## src/rtl/msg_scheduler.sv

```systemverilog
// Event-message scheduler: three request slots, fixed priority FIM > BPM > BDM, ASCII bytes out
// over a valid/ready handshake. Define MSG_NEWLINE_EN to append 0x0A after the closing '#'.
module msg_scheduler #(
    parameter int unsigned GAP_CYCLES = 4340
) (
    input  logic       clk_50M,
    input  logic       rst_n,
    input  logic       fim_req,
    input  logic [1:0] fim_unit,
    input  logic [3:0] fim_id,
    input  logic       bpm_req,
    input  logic [1:0] bpm_unit,
    input  logic [3:0] bpm_id,
    input  logic       bdm_req,
    input  logic [1:0] bdm_unit,
    input  logic [3:0] bdm_id,
    output logic [7:0] tx_data,
    output logic       tx_valid,
    input  logic       tx_ready,
    output logic       busy,
    output logic [2:0] pend,
    output logic [2:0] overrun,
    input  logic       ovr_clr
);

    localparam int unsigned GapW = (GAP_CYCLES > 1) ? $clog2(GAP_CYCLES) : 1;
    localparam logic [GapW-1:0] GapLast = GapW'(GAP_CYCLES - 1);
`ifdef MSG_NEWLINE_EN
    localparam logic [3:0] TailLen = 4'd1;
`else
    localparam logic [3:0] TailLen = 4'd0;
`endif

    typedef enum logic [1:0] {StIdle, StSend, StGap} state_e;

    state_e          state;
    logic [2:0]      req_vec, grant, lost, accept;
    logic [1:0]      gnt_idx;
    logic [1:0]      unit_in   [3];
    logic [3:0]      id_in     [3];
    logic [1:0]      slot_unit [3];
    logic [3:0]      slot_id   [3];
    logic [1:0]      act_kind, act_unit;
    logic [3:0]      act_id, idx, last_idx;
    logic [GapW-1:0] gap_cnt;

    assign req_vec  = {bdm_req, bpm_req, fim_req};
    assign unit_in[0] = fim_unit;
    assign unit_in[1] = bpm_unit;
    assign unit_in[2] = bdm_unit;
    assign id_in[0]   = fim_id;
    assign id_in[1]   = bpm_id;
    assign id_in[2]   = bdm_id;
    assign busy       = (state != StIdle);

    // BPM/BDM insert a 'B' at position 8; remaining bytes shift by one relative to FIM.
    function automatic logic [7:0] msg_byte(input logic [1:0] kind, input logic [1:0] unit,
                                            input logic [3:0] id, input logic [3:0] pos);
        logic [3:0] j;
        msg_byte = 8'h00;
        j = (kind != 2'd0 && pos > 4'd8) ? pos - 4'd1 : pos;
        if (kind != 2'd0 && pos == 4'd8) begin
            msg_byte = "B";
        end else begin
            case (j)
                4'd0:    msg_byte = (kind == 2'd0) ? "F" : "B";
                4'd1:    msg_byte = (kind == 2'd0) ? "I" : (kind == 2'd1) ? "P" : "D";
                4'd2:    msg_byte = "M";
                4'd3:    msg_byte = "-";
                4'd4:    msg_byte = (unit == 2'd0) ? "E" : (unit == 2'd1) ? "C" : "R";
                4'd5:    msg_byte = "S";
                4'd6:    msg_byte = "U";
                4'd7:    msg_byte = "-";
                4'd8:    msg_byte = (id < 4'd10) ? 8'h30 + {4'h0, id} : 8'h3F;
                4'd9:    msg_byte = "-";
                4'd10:   msg_byte = "#";
                4'd11:   msg_byte = 8'h0A;
                default: msg_byte = 8'h00;
            endcase
        end
    endfunction

    always_comb begin
        grant   = 3'b000;
        gnt_idx = 2'd0;
        if (state == StIdle) begin
            if (pend[0]) begin
                grant   = 3'b001;
                gnt_idx = 2'd0;
            end else if (pend[1]) begin
                grant   = 3'b010;
                gnt_idx = 2'd1;
            end else if (pend[2]) begin
                grant   = 3'b100;
                gnt_idx = 2'd2;
            end
        end
        // A slot being granted this cycle is free to take a new request.
        lost     = req_vec & pend & ~grant;
        accept   = req_vec & ~lost;
        last_idx = ((act_kind == 2'd0) ? 4'd10 : 4'd11) + TailLen;
    end

    always_ff @(posedge clk_50M or negedge rst_n) begin
        if (!rst_n) begin
            pend    <= 3'b000;
            overrun <= 3'b000;
            for (int i = 0; i < 3; i++) begin
                slot_unit[i] <= 2'd0;
                slot_id[i]   <= 4'd0;
            end
        end else begin
            pend    <= (pend & ~grant) | accept;
            overrun <= ovr_clr ? 3'b000 : (overrun | lost);
            for (int i = 0; i < 3; i++) begin
                if (accept[i]) begin
                    slot_unit[i] <= unit_in[i];
                    slot_id[i]   <= id_in[i];
                end
            end
        end
    end

    always_ff @(posedge clk_50M or negedge rst_n) begin
        if (!rst_n) begin
            state    <= StIdle;
            tx_data  <= 8'h00;
            tx_valid <= 1'b0;
            idx      <= 4'd0;
            gap_cnt  <= '0;
            act_kind <= 2'd0;
            act_unit <= 2'd0;
            act_id   <= 4'd0;
        end else begin
            unique case (state)
                StIdle: begin
                    if (|grant) begin
                        act_kind <= gnt_idx;
                        act_unit <= slot_unit[gnt_idx];
                        act_id   <= slot_id[gnt_idx];
                        idx      <= 4'd0;
                        tx_data  <= msg_byte(gnt_idx, 2'd0, 4'd0, 4'd0);
                        tx_valid <= 1'b1;
                        state    <= StSend;
                    end
                end
                StSend: begin
                    if (tx_ready) begin
                        if (idx == last_idx) begin
                            tx_valid <= 1'b0;
                            tx_data  <= 8'h00;
                            gap_cnt  <= '0;
                            state    <= (GAP_CYCLES == 0) ? StIdle : StGap;
                        end else begin
                            idx     <= idx + 4'd1;
                            tx_data <= msg_byte(act_kind, act_unit, act_id, idx + 4'd1);
                        end
                    end
                end
                StGap: begin
                    if (gap_cnt == GapLast) begin
                        gap_cnt <= '0;
                        state   <= StIdle;
                    end else begin
                        gap_cnt <= gap_cnt + 1'b1;
                    end
                end
                default: state <= StIdle;
            endcase
        end
    end

endmodule

```

## config.mk

```make
export PLATFORM = ihp-sg13g2
export DESIGN_NAME = msg_scheduler
export DESIGN_NICKNAME = d
export VERILOG_FILES = /design/src/rtl/msg_scheduler.sv
export SDC_FILE = /design/constraint.sdc
export NUM_CORES = 1
export LEC_CHECK = 0
export ABC_AREA = 1
export BUFFER_PORTS_ARGS = -buffer_cell sg13g2_buf_2
export CAP_MARGIN = 40
export CORE_ASPECT_RATIO = 0.75
export CORE_MARGIN = 24
export CORE_UTILIZATION = 46
export CTS_CLUSTER_SIZE = 7
export DETAILED_ROUTE_END_ITERATION = 8
export GPL_ROUTABILITY_DRIVEN = 0
export GPL_TIMING_DRIVEN = 0
export PLACE_DENSITY = 0.67
export SLEW_MARGIN = 20
export SYNTH_ARGS = -nofsm -noshare
export SYNTH_HDL_FRONTEND = slang
export SYNTH_SLANG_ARGS = --single-unit
```

## constraint.sdc

```tcl
create_clock -name clk_50M -period 2.1 [get_ports clk_50M]
set_clock_uncertainty 0.1 [all_clocks]
set_input_delay 0.105 -clock clk_50M [delete_from_list [all_inputs] [get_ports clk_50M]]
set_output_delay 0.105 -clock clk_50M [all_outputs]
set_load 0.02 [all_outputs]
```

* After elaboration in Yosys (flattened, before gate mapping)
Index checks and enable logic that the tools add are counted.
** Word-level totals
- Bits in registers :: 60
- Bits in latches :: 0
- Memory bits (writable) :: 0
- Memory bits (read-only) :: 0
- Bits of input ports :: 25
- Output and inout port bits :: 16
- Word-level logic and storage cells :: 121
- Memories :: 0
** Operators by class
- $add $sub $neg :: 4
- Multipliers :: 0
- Divide/modulo/power cells :: 0
- Order comparisons :: 3
- Eq/ne operators :: 23
- Shifts and indexed selects :: 0
- Muxes and demuxes :: 47
- Bitwise gates (word level) :: 9
- Reductions and logical operators :: 19
** Operators by type and width (number)
- one-hot mux 7 bit (10 select lines) :: 1
- 2-to-1 mux 13 bit :: 3
- one-hot mux 13 bit (2 select lines) :: 1
- 2-to-1 mux 4 bit :: 6
- 2-to-1 mux 3 bit :: 7
- 2-to-1 mux 7 bit :: 3
- equality test 4 bit (second input constant) :: 5
- 2-to-1 mux 2 bit :: 10
- 2-to-1 mux 5 bit :: 4
- equality test 4 x 3 -> 1 bit (second input constant) :: 4
- 2-to-1 mux 8 bit :: 2
- one-hot mux 8 bit (2 select lines) :: 1
- adder 13 x 1 -> 13 bit (second input constant) :: 1
- equality test 13 bit (second input constant) :: 1
- bitwise AND 3 bit :: 4
- AND reduction 4 bit :: 3
- binary-select mux 4 bit (select 2 bit) :: 1
- equality test 4 x 2 -> 1 bit (second input constant) :: 2
- zero test 2 bit :: 4
- inequality test 2 bit (second input constant) :: 4
- one-hot mux 4 bit (2 select lines) :: 1
- nonzero test 2 bit :: 4
- adder 6 x 4 -> 7 bit (first input constant) :: 1
- equality test 2 x 1 -> 1 bit (second input constant) :: 3
- other kinds (21) :: 29

* Depth between registers and ports, before layout
Gate-level depths: netlist of run 1.
- Depth after elaboration :: 11
- Gate-level depth with buffers :: 14
- Gate-level depth less buffers :: 14

* Least setup slack after synthesis of run 1
OpenSTA, ideal clock, no wires.
- Path type :: reg2reg
- Start :: register idx[0]
- End :: register gap_cnt[8]
- Setup time :: 123 ps
- Arrival :: 1168 ps
- Data required time :: 1877 ps
- Slack :: 709 ps
- Stages on the path, launching flop included :: 12
- Path buffers :: 1
- Clock period less this slack :: 1391 ps
- Cell sequence :: dfrbpq_1 -> buf_16 -> nand3_1 -> xnor2_1 -> a21oi_2 -> inv_2 -> nor2_2 -> nand2_2 -> nand2_2 -> nand2_2 -> inv_4 -> o21ai_1
** On the way
- Cells in the longest elaborated chain, start to end :: 3
** RTL lines
- start: declaration :: RTL line 44 : logic [3:0] act_id, idx, last_idx;
- start signal: assignment :: RTL line 155 : idx <= idx + 4'd1;
- equality test 4 bit :: RTL line 149 : if (idx == last_idx) begin
- inequality test 2 bit (no source line)
- AND reduction 3 bit (no source line)
- end signal: assignment :: RTL line 165 : gap_cnt <= gap_cnt + 1'b1;
- end: declaration :: RTL line 45 : logic [GapW-1:0] gap_cnt;
No other way between the ends.
A chain may end at the register's enable or synchronous reset.

* Final worst setup path of run 1
- Start :: register idx[1]
- End :: register gap_cnt[3]
The elaborated chain is that of the path after synthesis.

==> out/results.tsv, run 1 <==
metric	value	unit
run_status	finished, violations left	
failed_checks	fanout limit	
register_area	2890	um2
rsz0062_at_grt	false	
grt-ovfl-total	0	
post-route-period-util	90.13	%
die_x	176.3	um
n_tap_cell	0	
dp_hpwl	8184	um
crit_path_end_kind	flop	
final_core_util	59.89	%
drv_fanout	1	
cp_max_fo	8	
antennaDiodeCount	0	
postCtsSetupBuffers	0	
clock_latency	0.33	ns
die_area	25420	um2
total_power	4.379	mW
holdBufCountCts	24	
holdCritPathClass	input port to asynchronous set/reset pin	
grt_pass1_vias	2926	
dieHeight	144.2	um
clock_path_buffers	2	
start_util	48.81	%
dr.pass1.iters	4	
via_per_inst	5.654	
htreeDepth	4	
leakage	335.7	nW
relSlewSlack	87.26	%
ios	41	
core	11630	um2
peakVddDrop	6639	uV
period_minus_slack	1.893	ns
grt_pass1_wl	17370	um
synth_nets	408	
yosysUniqueCellTypes	28	
ys_seq_elements	59	
max_clock_freq	528.3	MHz
cts_resized	0	
grt_use_total	6.029	%
reg2reg_from	idx[1]$_DFFE_PN0P_	
netlist_instances	383	
avgSynthCellArea	14.82	um2
critPathRequiredTime	2.21	ns
yosysWarnings	1	
syn_area	5675	um2
via_count	2742	
timing_worst_setup_path_type	flop to flop	
reg2reg_depth	12	
ant_nets	0	
numCtsBuffers	17	
grt_max_degree	17	
finalNonFillerCells	485	
finalNetCount	507	
drive_gt1_share	16.08	%
num_rows	24	
dp.cells	439	
hold_viol	0	
max_cap_viol_count	0	
num-fill-cells	634	
powerDensity	628.9	nW/um2
cp.arrival	2.00	ns
multi_input_area	2273	um2
area_growth	22.70	%
grt_antenna_before_repair	0	
wl	10750	um
worstMarginPinSlew	0.3195	ns
drv_slew	0	
r2r-end	gap_cnt[3]$_DFFE_PN0P_	
yosysSeqAreaShare	50.93	%
drt_iter0_drc	159	
numClockSinks	59	
buffer_ports.inserted	39	
holdWs	0.01903	ns
r2r_setup_slack	0.21	ns
setup_viol	0	
wire_per_inst	22.17	um
crit_path_start_kind	flop	
root_buffer	buf_4	
drc	0	
cts_tree	done	
tns	0	ns
path_clk_slew	0.03	ns
## kinds of logic after synthesis
group	count (synthesis)	share of synthesized area, %
other	1	0.1279
buffers and inverters	72	8.888
muxes	9	2.877
DFF	59	50.93
xor gates and xnor gates	5	1.279
and+or+nand+nor	174	25.58
AOI/OAI and AO/OA	63	10.33
## worst max-delay path by stage
stage | start | to | slack (ns) | depth (start not counted)
after floorplan | idx[0]$_DFFE_PN0P_ | gap_cnt[8]$_DFFE_PN0P_ | 0.71 | 11
after global placement | idx[2]$_DFFE_PN0P_ | gap_cnt[3]$_DFFE_PN0P_ | 0.47 | 10
after detailed placement | idx[1]$_DFFE_PN0P_ | gap_cnt[8]$_DFFE_PN0P_ | 0.25 | 12
after CTS | idx[1]$_DFFE_PN0P_ | gap_cnt[6]$_DFFE_PN0P_ | 0.24 | 12
after global routing | idx[1]$_DFFE_PN0P_ | gap_cnt[6]$_DFFE_PN0P_ | 0.08 | 12
final | idx[1]$_DFFE_PN0P_ | gap_cnt[3]$_DFFE_PN0P_ | 0.21 | 12
## layout make-up
type,instances,share of cell area (%)
Sequential cell,59,41.51
Clock buffer,17,5.628
Inverter,63,5.159
Tie cell,1,0.1042
Buffer,9,2.084
Clock inverter,5,0.3908
Multi-Input combinational cell,251,32.65
Timing Repair Buffer,80,12.48
## layout by cell type, fill, tap and decap left out
| cell | count |
|---|---|
| nand2_2 | 8 |
| a21oi_1 | 18 |
| inv_1 | 63 |
| a21oi_2 | 1 |
| o21ai_1 | 41 |
| inv_2 | 3 |
| inv_4 | 2 |
| nor3_2 | 2 |
| nor2b_1 | 10 |
| buf_2 | 41 |
| mux2_1 | 9 |
| nand3_1 | 18 |
| a21o_1 | 2 |
| a22oi_1 | 1 |
| xnor2_1 | 5 |
| dlygate4sd3_1 | 24 |
| nor4_1 | 5 |
| nor3_1 | 13 |
| buf_1 | 22 |
| buf_8 | 16 |
| buf_16 | 2 |
| buf_4 | 1 |
| nand2b_1 | 6 |
| dfrbpq_1 | 59 |
| nor2_2 | 2 |
| and2_1 | 1 |
| nand2_1 | 64 |
| nor2_1 | 38 |
| nand3b_1 | 2 |
| nand4_1 | 5 |
| tielo | 1 |
## cell usage after synthesis
| cell type | number | area share [%] |
|---|---|---|
| tielo | 1 | 0.13 |
| and2_1 | 1 | 0.16 |
| nor3_1 | 13 | 2.1 |
| nand2b_1 | 6 | 0.96 |
| buf_16 | 2 | 1.6 |
| nand2_2 | 8 | 1.5 |
| mux2_1 | 9 | 2.9 |
| inv_1 | 58 | 5.6 |
| nor4_1 | 5 | 0.96 |
| inv_4 | 2 | 0.38 |
| nand2_1 | 64 | 8.2 |
| a22oi_1 | 1 | 0.19 |
| nand3b_1 | 2 | 0.45 |
| nor2b_1 | 10 | 1.6 |
| inv_2 | 3 | 0.38 |
| dfrbpq_1 | 59 | 51 |
| a21o_1 | 2 | 0.45 |
| o21ai_1 | 41 | 6.6 |
| nor2_1 | 38 | 4.9 |
| buf_2 | 2 | 0.32 |
| buf_1 | 5 | 0.64 |
| nor2_2 | 2 | 0.38 |
| nand3_1 | 18 | 2.9 |
| xnor2_1 | 5 | 1.3 |
| nand4_1 | 5 | 0.96 |
| nor3_2 | 2 | 0.58 |
| a21oi_2 | 1 | 0.26 |
| a21oi_1 | 18 | 2.9 |
## flip-flops by register name, summed over array words and instances (netlist names), 3 cells and up
name       flops
overrun        3
act_id         4
tx_data        7
slot_id       12
idx            4
gap_cnt       13
pend           3
slot_unit      6
## metal layers
layer	up-vias	track usage (%)	wire length, um
Metal5	-	0	0
Metal4	0	0	138
Metal3	32	10.30	4987
Metal2	1236	14.18	5624
Metal1	1474	-	-
## worst max-delay path, cell delays in order, from the launching register on
cell	delay, ns
dfrbpq_1	0.21
buf_16	0.09
buf_1	0.17
nand3_1	0.27
xnor2_1	0.21
a21oi_2	0.15
inv_2	0.06
nor2_2	0.08
nand2_2	0.11
nand2_2	0.05
nand2_2	0.11
inv_4	0.08
o21ai_1	0.07
## metrics by stage
| stage | setup slack, ns | cell area (um2) |
|---|---|---|
| 3_3_place_gp | 0.4724 | 6029 |
| 5_1_grt | 0.08421 | 6964 |
| 2_1_floorplan | 0.7094 | 5675 |
| 4_1_cts | 0.2354 | 6964 |
| 6_report | 0.2073 | 6964 |
| 3_5_place_dp | 0.2453 | 6153 |
## power by group
part | internal, mW | total (mW) | switching (mW)
clock | 0.580 | 0.908 | 0.328
combinational | 0.534 | 1.26 | 0.723
sequential | 2.06 | 2.21 | 0.156
total | 3.17 | 4.38 | 1.21
Power figures use the tool's default switching activity.
==> run 2, diff against run 1 <==
--- a/config.mk
+++ b/config.mk
@@ -8,14 +8,16 @@
 export ABC_AREA = 1
 export BUFFER_PORTS_ARGS = -buffer_cell sg13g2_buf_2
 export CAP_MARGIN = 40
+export CELL_PAD_IN_SITES_DETAIL_PLACEMENT = 2
+export CELL_PAD_IN_SITES_GLOBAL_PLACEMENT = 2
 export CORE_ASPECT_RATIO = 0.75
 export CORE_MARGIN = 24
-export CORE_UTILIZATION = 46
+export CORE_UTILIZATION = 40
 export CTS_CLUSTER_SIZE = 7
 export DETAILED_ROUTE_END_ITERATION = 8
 export GPL_ROUTABILITY_DRIVEN = 0
 export GPL_TIMING_DRIVEN = 0
-export PLACE_DENSITY = 0.67
+export PLACE_DENSITY_LB_ADDON = 0.1
 export SLEW_MARGIN = 20
 export SYNTH_ARGS = -nofsm -noshare
 export SYNTH_HDL_FRONTEND = slang
==> run 2 against run 1 <==
The flow still finishes with violations (fanout limit). Via count grew 2.0%. Fmax rose by 0.83%. Sequential power barely moved. Total power is 2.2% higher. Critical path depth up 2. Cell count is 0.41% higher. Utilization shrank 8.1 points. Non-clock buffer count rose by 2. Count of clock-buffer cells in the layout stayed put. Highest routed layer is now Metal5. Design area is 0.34% higher. Wire length grew 28%.
==> out/results.tsv, run 2 (synthesized netlist as in run 1, its figures left out) <==
metric	value	unit	change
run_status	finished, violations left		
failed_checks	fanout limit		
path_clk_slew	0.03	ns	about the same
final_cell_mix	nand2_1, inv_1, dfrbpq_1		
ant_nets	0		unchanged
timing_worst_setup_path_type	flop to flop		
intPower	3.178	mW	+0.19%
ios	41		unchanged
critical_path.top_delay_family	simple AND/OR/NAND/NOR gates		
via_per_inst	5.743		+1.6%
num-fill-cells	878		+38%
worstMarginPinSlew	0.3771	ns	+0.05759 ns
critPathRequiredTime	2.21	ns	about the same
worstPathCellList	nor2_2 -> nand3_1 -> buf_2 -> nand2_1 -> inv_1 -> o21ai_1 -> inv_2 -> nand2_1 -> nand3_1 -> buf_2 -> buf_2 -> a21oi_1 -> nor2b_1 -> nor2b_1		
place_ws	0.1741	ns	-0.07121 ns
peakVddDrop	7052	uV	+6.2%
final_common_cell	nand2_1		
critPathMaxStageDelay	0.20	ns	-0.07 ns
period_minus_slack	1.877	ns	-0.01549 ns
crit_path_end_kind	flop		
critPathSlowestCell	dfrbpq_1		
max_clock_freq	532.7	MHz	+0.83%
grt_use_total	7.070	%	+1.0 points
finalNonFillerCells	487		+0.41%
buffer_ports.inserted	39		unchanged
gr-usage-metal3	11.20	%	+0.90 points
die_area	28050	um2	+10%
p_clk_share	20.5	%	-0.2 points
use_metal4	0.06575	%	+0.066 points
cp.arrival	1.99	ns	about the same
relSlewSlack	84.96	%	-2.3 points
holdCritPathClass	input port to flop		
top_usage_layer	Metal2		
p_switching	1.296	mW	+7.4%
top_register	gap_cnt		
wl	13770	um	+28%
root_buffer	buf_4		
grt-ovfl-total	0		unchanged
drive_gt1_share	16.43	%	+0.34 points
via_count	2797		+2.0%
rsz0062_at_grt	false		
grt_antenna_before_repair	0		unchanged
crit_top_cell	buf_2		
largestRegisters	gap_cnt (13), slot_id (12), tx_data (7)		
max_cap_viol_count	0		unchanged
area_growth	23.11	%	
dp_hpwl	9839	um	+20%
antennaDiodeCount	0		unchanged
drv_slew	0		unchanged
leakage	436.7	nW	+30%
cts_tree	done		
numClockSinks	59		unchanged
grt_max_degree	17		unchanged
dp.cells	439		unchanged
core	13490	um2	+16%
power_frac_comb	29.8	%	+1.1 points
metal2_usage	17.83	%	+3.7 points
dr.pass1.iters	4		unchanged
grt_pass1_wl	21850	um	+26%
swShare	28.96	%	+1.4 points
post-route-period-util	89.39	%	-0.74 points
htreeDepth	4		unchanged
worst-path-buf-inv	5		+1
num_rows	26		+8.3%
wire_per_inst	28.28	um	+28%
crit_path_start_kind	flop		
drt_iter0_drc	109		-31%
drc	0		unchanged
p_seq_share	49.7	%	-0.9 points
finalNetCount	509		+0.39%
cp_max_fo	8		unchanged
start_util	42.07	%	-6.7 points
drv_fanout	1		unchanged
dieHeight	151.2	um	+4.8%
die_x	185.5	um	+5.3%
tns	0	ns	unchanged
grt_pass1_vias	3207		+9.6%
clock_path_buffers	2		unchanged
n_tap_cell	0		unchanged
powerDensity	640.3	nW/um2	+1.8%
clock_latency	0.33	ns	about the same
hold_viol	0		unchanged
numCtsBuffers	17		unchanged
timing.final.ws_setup	0.2228	ns	+0.01549 ns
largest_register_ffs	13		unchanged
setup_viol	0		unchanged
==> run 2: cell types whose count changed in the layout (fill, tap and decap cells not counted) <==
cell	previous run	this run
buf_4	1	2
buf_2	41	42
==> run 2: power by group through the flow <==
stage / Combinational (mW) / Clock, mW / Sequential, mW
floorplan: 0.861 / 0 / 2.24
global placement: 1.20 / 0 / 2.22
detailed placement: 1.27 / 0 / 2.24
CTS: 1.32 / 0.933 / 2.22
global route: 1.50 / 0.989 / 2.26
finish: 1.33 / 0.919 / 2.22
==> run 2: stage by stage <==
step	power [mW]	instance area, um2	hold WS, ns	utilization, %
after CTS	4.477	6964	0.1437	51.61
final	4.474	6987	0.1676	51.79
after floorplan	3.098	5675	0.05772	-
after global placement	3.419	6029	0.1336	44.69
after global routing	4.748	6987	0.1511	51.79
after detailed placement	3.503	6153	0.1352	45.60
==> run 2: area by class of cell <==
cell class | count | area (um2) | share of cell area (%)
inverter | 63 | 359.3 | 5.142
multi-input combinational | 251 | 2273 | 32.54
clock inverter | 5 | 27.22 | 0.3895
timing repair buffer | 82 | 892.7 | 12.78
tie | 1 | 7.258 | 0.1039
sequential | 59 | 2890 | 41.37
buffer | 9 | 145.2 | 2.077
clock buffer | 17 | 391.9 | 5.609
==> run 2: tightest hold or removal path: stages <==
cell and delay (ns):
dlygate4sd3_1 0.34, buf_2 0.08, nor2_1 0.03
==> run 2: timing repair <==
action / in CTS / in global routing
endpoints found under the hold margin: 26 / 0
resized for setup: 0 / 1
setup endpoints to repair: 0 / 11
hold buffers: 24 / 0
setup buffers: 0 / 2
==> run 2: routing by layer <==
metal | share of wire, % | vias to the layer above | wire (um)
Metal5 | 0.073 | - | 10
Metal4 | 0.44 | 2 | 61
Metal3 | 44 | 16 | 6110
Metal2 | 55 | 1298 | 7591
Metal1 | - | 1481 | -
==> run 2: worst paths after layout <==
| kind | start | end | slack [ns] | cells after the start |
|---|---|---|---|---|
| worst max-delay path | state[0]$_DFFE_PN0P_ | tx_data[2]$_DFFE_PN0P_ | 0.22 | 14 |
| worst min-delay path | ovr_clr | overrun[0]$_DFF_PN0_ | 0.17 | 3 |
| worst max register to register | state[0]$_DFFE_PN0P_ | tx_data[2]$_DFFE_PN0P_ | 0.22 | 14 |
| worst min register to register | overrun[0]$_DFF_PN0_ | overrun[0]$_DFF_PN0_ | 0.19 | 2 |
| max in group asynchronous | rst_n | slot_id[1]$_DFFE_PN0P_ | 1.06 | 5 |
| min in group asynchronous | rst_n | idx[3]$_DFFE_PN0P_ | 0.25 | 3 |
==> run 3, diff against run 2 <==
--- a/config.mk
+++ b/config.mk
@@ -18,6 +18,7 @@
 export GPL_ROUTABILITY_DRIVEN = 0
 export GPL_TIMING_DRIVEN = 0
 export PLACE_DENSITY_LB_ADDON = 0.1
+export REMOVE_ABC_BUFFERS = 1
 export SLEW_MARGIN = 20
 export SYNTH_ARGS = -nofsm -noshare
 export SYNTH_HDL_FRONTEND = slang
==> constraint.sdc (replaced) <==
create_clock -name clk_50M -period 2.1 [get_ports clk_50M]
set_clock_uncertainty 0.1 [all_clocks]
set_input_delay 0.105 -clock clk_50M [delete_from_list [all_inputs] [get_ports clk_50M]]
set_output_delay 0.105 -clock clk_50M [all_outputs]
set_load 0.01 [all_outputs]
==> run 3 against run 2 <==
The flow still finishes with violations (fanout limit). Highest routed layer is now Metal4. Clock power barely moved. Sequential share of layout area rose by 0.81 points. Die area did not move.
==> out/results.tsv, run 3 (synthesized netlist as in run 1, its figures left out) <==
metric	value	unit	change
via_per_inst	5.892		+2.6%
n_tap_cell	0		unchanged
timing_worst_setup_path_type	flop to flop		
grt_pass1_vias	3214		+0.22%
largest_register_ffs	13		unchanged
failed_checks	fanout limit		
grt_antenna_before_repair	0		unchanged
place_ws	-0.05549	ns	-0.2295 ns
finalNetCount	502		-1.4%
num_rows	26		unchanged
drt_iter0_drc	163		+50%
crit_path_end_kind	flop		
r2r_setup_slack	0.22	ns	about the same
intPower	3.107	mW	-2.2%
core	13490	um2	unchanged
rsz0062_at_grt	false		
ant_nets	0		unchanged
wire_per_inst	28.27	um	about the same
antennaDiodeCount	0		unchanged
num-fill-cells	882		+0.46%
total_power	4.357	mW	-2.6%
reg2reg_depth	14		unchanged
critPathLaunch	state[0]$_DFFE_PN0P_		
drv_slew	0		unchanged
max_cap_viol_count	0		unchanged
grt_pass1_wl	21950	um	+0.43%
grt-ovfl-total	0		unchanged
swShare	28.68	%	-0.28 points
largestRegisters	gap_cnt (13), slot_id (12), tx_data (7)		
p_seq_share	51.0	%	+1.3 points
crit_path_start_kind	flop		
r2r-end	tx_data[2]$_DFFE_PN0P_		
grt_use_total	7.070	%	unchanged
dr.pass1.iters	4		unchanged
via_count	2828		+1.1%
dieHeight	151.2	um	unchanged
grt_max_degree	17		unchanged
start_util	42.07	%	unchanged
htreeDepth	4		unchanged
run_status	finished, violations left		
endpoint	tx_data[2]$_DFFE_PN0P_		
post-route-period-util	89.34	%	about the same
use_metal4	0	%	-0.066 points
top_usage_layer	Metal2		
power_frac_comb	27.9	%	-1.9 points
wl	13570	um	-1.5%
dp.cells	433		-1.4%
leakage	441.0	nW	+0.99%
max_clock_freq	533.0	MHz	about the same
clock_latency	0.34	ns	about the same
holdCritPathClass	input port to asynchronous set/reset pin		
numClockSinks	59		unchanged
relSlewSlack	85.63	%	+0.67 points
top_register	gap_cnt		
cp.arrival	2.00	ns	about the same
holdWs	0.03940	ns	-0.1282 ns
reg2reg_from	state[0]$_DFFE_PN0P_		
final_common_cell	nand2_1		
timing.final.ws_setup	0.2239	ns	+0.001100 ns
worstMarginPinSlew	0.3603	ns	-0.01676 ns
drive_gt1_share	16.04	%	-0.39 points
buffer_ports.inserted	39		unchanged
clock_path_buffers	2		unchanged
area_growth	20.75	%	
setup_viol	0		unchanged
metal2_usage	17.92	%	+0.082 points
p_switching	1.249	mW	-3.6%
ios	41		unchanged
period_minus_slack	1.876	ns	-0.001100 ns
critPathRequiredTime	2.22	ns	about the same
hold_viol	0		unchanged
dp_hpwl	10170	um	+3.4%
final_cell_mix	nand2_1, inv_1, dfrbpq_1		
path_clk_slew	0.03	ns	about the same
cp_max_fo	8		unchanged
peakVddDrop	12140	uV	+72%
die_area	28050	um2	unchanged
die_x	185.5	um	unchanged
p_clk_share	21.1	%	+0.6 points
cts_tree	done		
gr-usage-metal3	11.19	%	-0.012 points
drv_fanout	1		unchanged
root_buffer	buf_4		
finalNonFillerCells	480		-1.4%
numCtsBuffers	17		unchanged
powerDensity	635.7	nW/um2	-0.72%
drc	0		unchanged
-- run 3: worst max-delay path, cell delays in order (launching register included) --
cell	delay [ns]
dfrbpq_1	0.20
nor2_2	0.14
nand3_1	0.15
buf_2	0.16
nand2_1	0.05
inv_1	0.06
o21ai_1	0.11
inv_2	0.07
buf_2	0.13
nand2_1	0.06
nand3_1	0.11
buf_2	0.17
a21oi_1	0.08
nor2b_1	0.12
nor2b_1	0.04
-- run 3: cell type report --
type                    count  area, um2  share of cell area (%)
multi-input cells         251       2273                   33.17
tie cells                   1      7.258                  0.1059
inverters                  63      359.3                   5.242
repair buffers             84      903.6                   13.19
flip-flops and latches     59       2890                   42.18
clock inverters             5      27.22                  0.3971
clock buffers              17      391.9                   5.719
-- run 3: routing by layer --
layer	part of all wire, %	wire length, um	vias up
Metal5	0	0	-
Metal4	0.38	51	0
Metal3	45	6142	8
Metal2	54	7377	1352
Metal1	-	-	1468
-- run 3: worst min path at each step --
stage / startpoint / to / slack, ns / cells past startpoint
finish: rst_n / tx_data[4]$_DFFE_PN0P_ / 0.04 / 2
global route: rst_n / tx_data[4]$_DFFE_PN0P_ / 0.03 / 2
CTS: rst_n / tx_data[5]$_DFFE_PN0P_ / 0.04 / 2
detailed placement: ovr_clr / overrun[1]$_DFF_PN0_ / 0.14 / 2
global placement: ovr_clr / overrun[1]$_DFF_PN0_ / 0.14 / 2
floorplan: ovr_clr / overrun[1]$_DFF_PN0_ / 0.06 / 1
-- run 3: power groups by stage --
stage | clock network [mW] | registers (mW) | logic, mW
2_1_floorplan | 0 | 2.22 | 0.761
3_3_place_gp | 0 | 2.25 | 1.06
5_1_grt | 0.993 | 2.26 | 1.38
3_5_place_dp | 0 | 2.23 | 1.17
4_1_cts | 0.934 | 2.22 | 1.21
6_report | 0.920 | 2.22 | 1.22
-- run 3: timing repair --
item,in CTS,in global routing
setup buffers,1,0
pin swaps,0,1
hold endpoints to repair,26,0
endpoints found under the setup margin,2,8
hold buffers,24,0
resized for setup,1,2
-- run 3: stage by stage --
step	cell area (um2)	setup TNS (ns)	util (%)
CTS	6849	0	50.77
global placement	5884	-3.900	43.61
detailed placement	6029	-0.05973	44.69
finish	6853	0	50.79
global route	6853	0	50.79
floorplan	5530	0	-
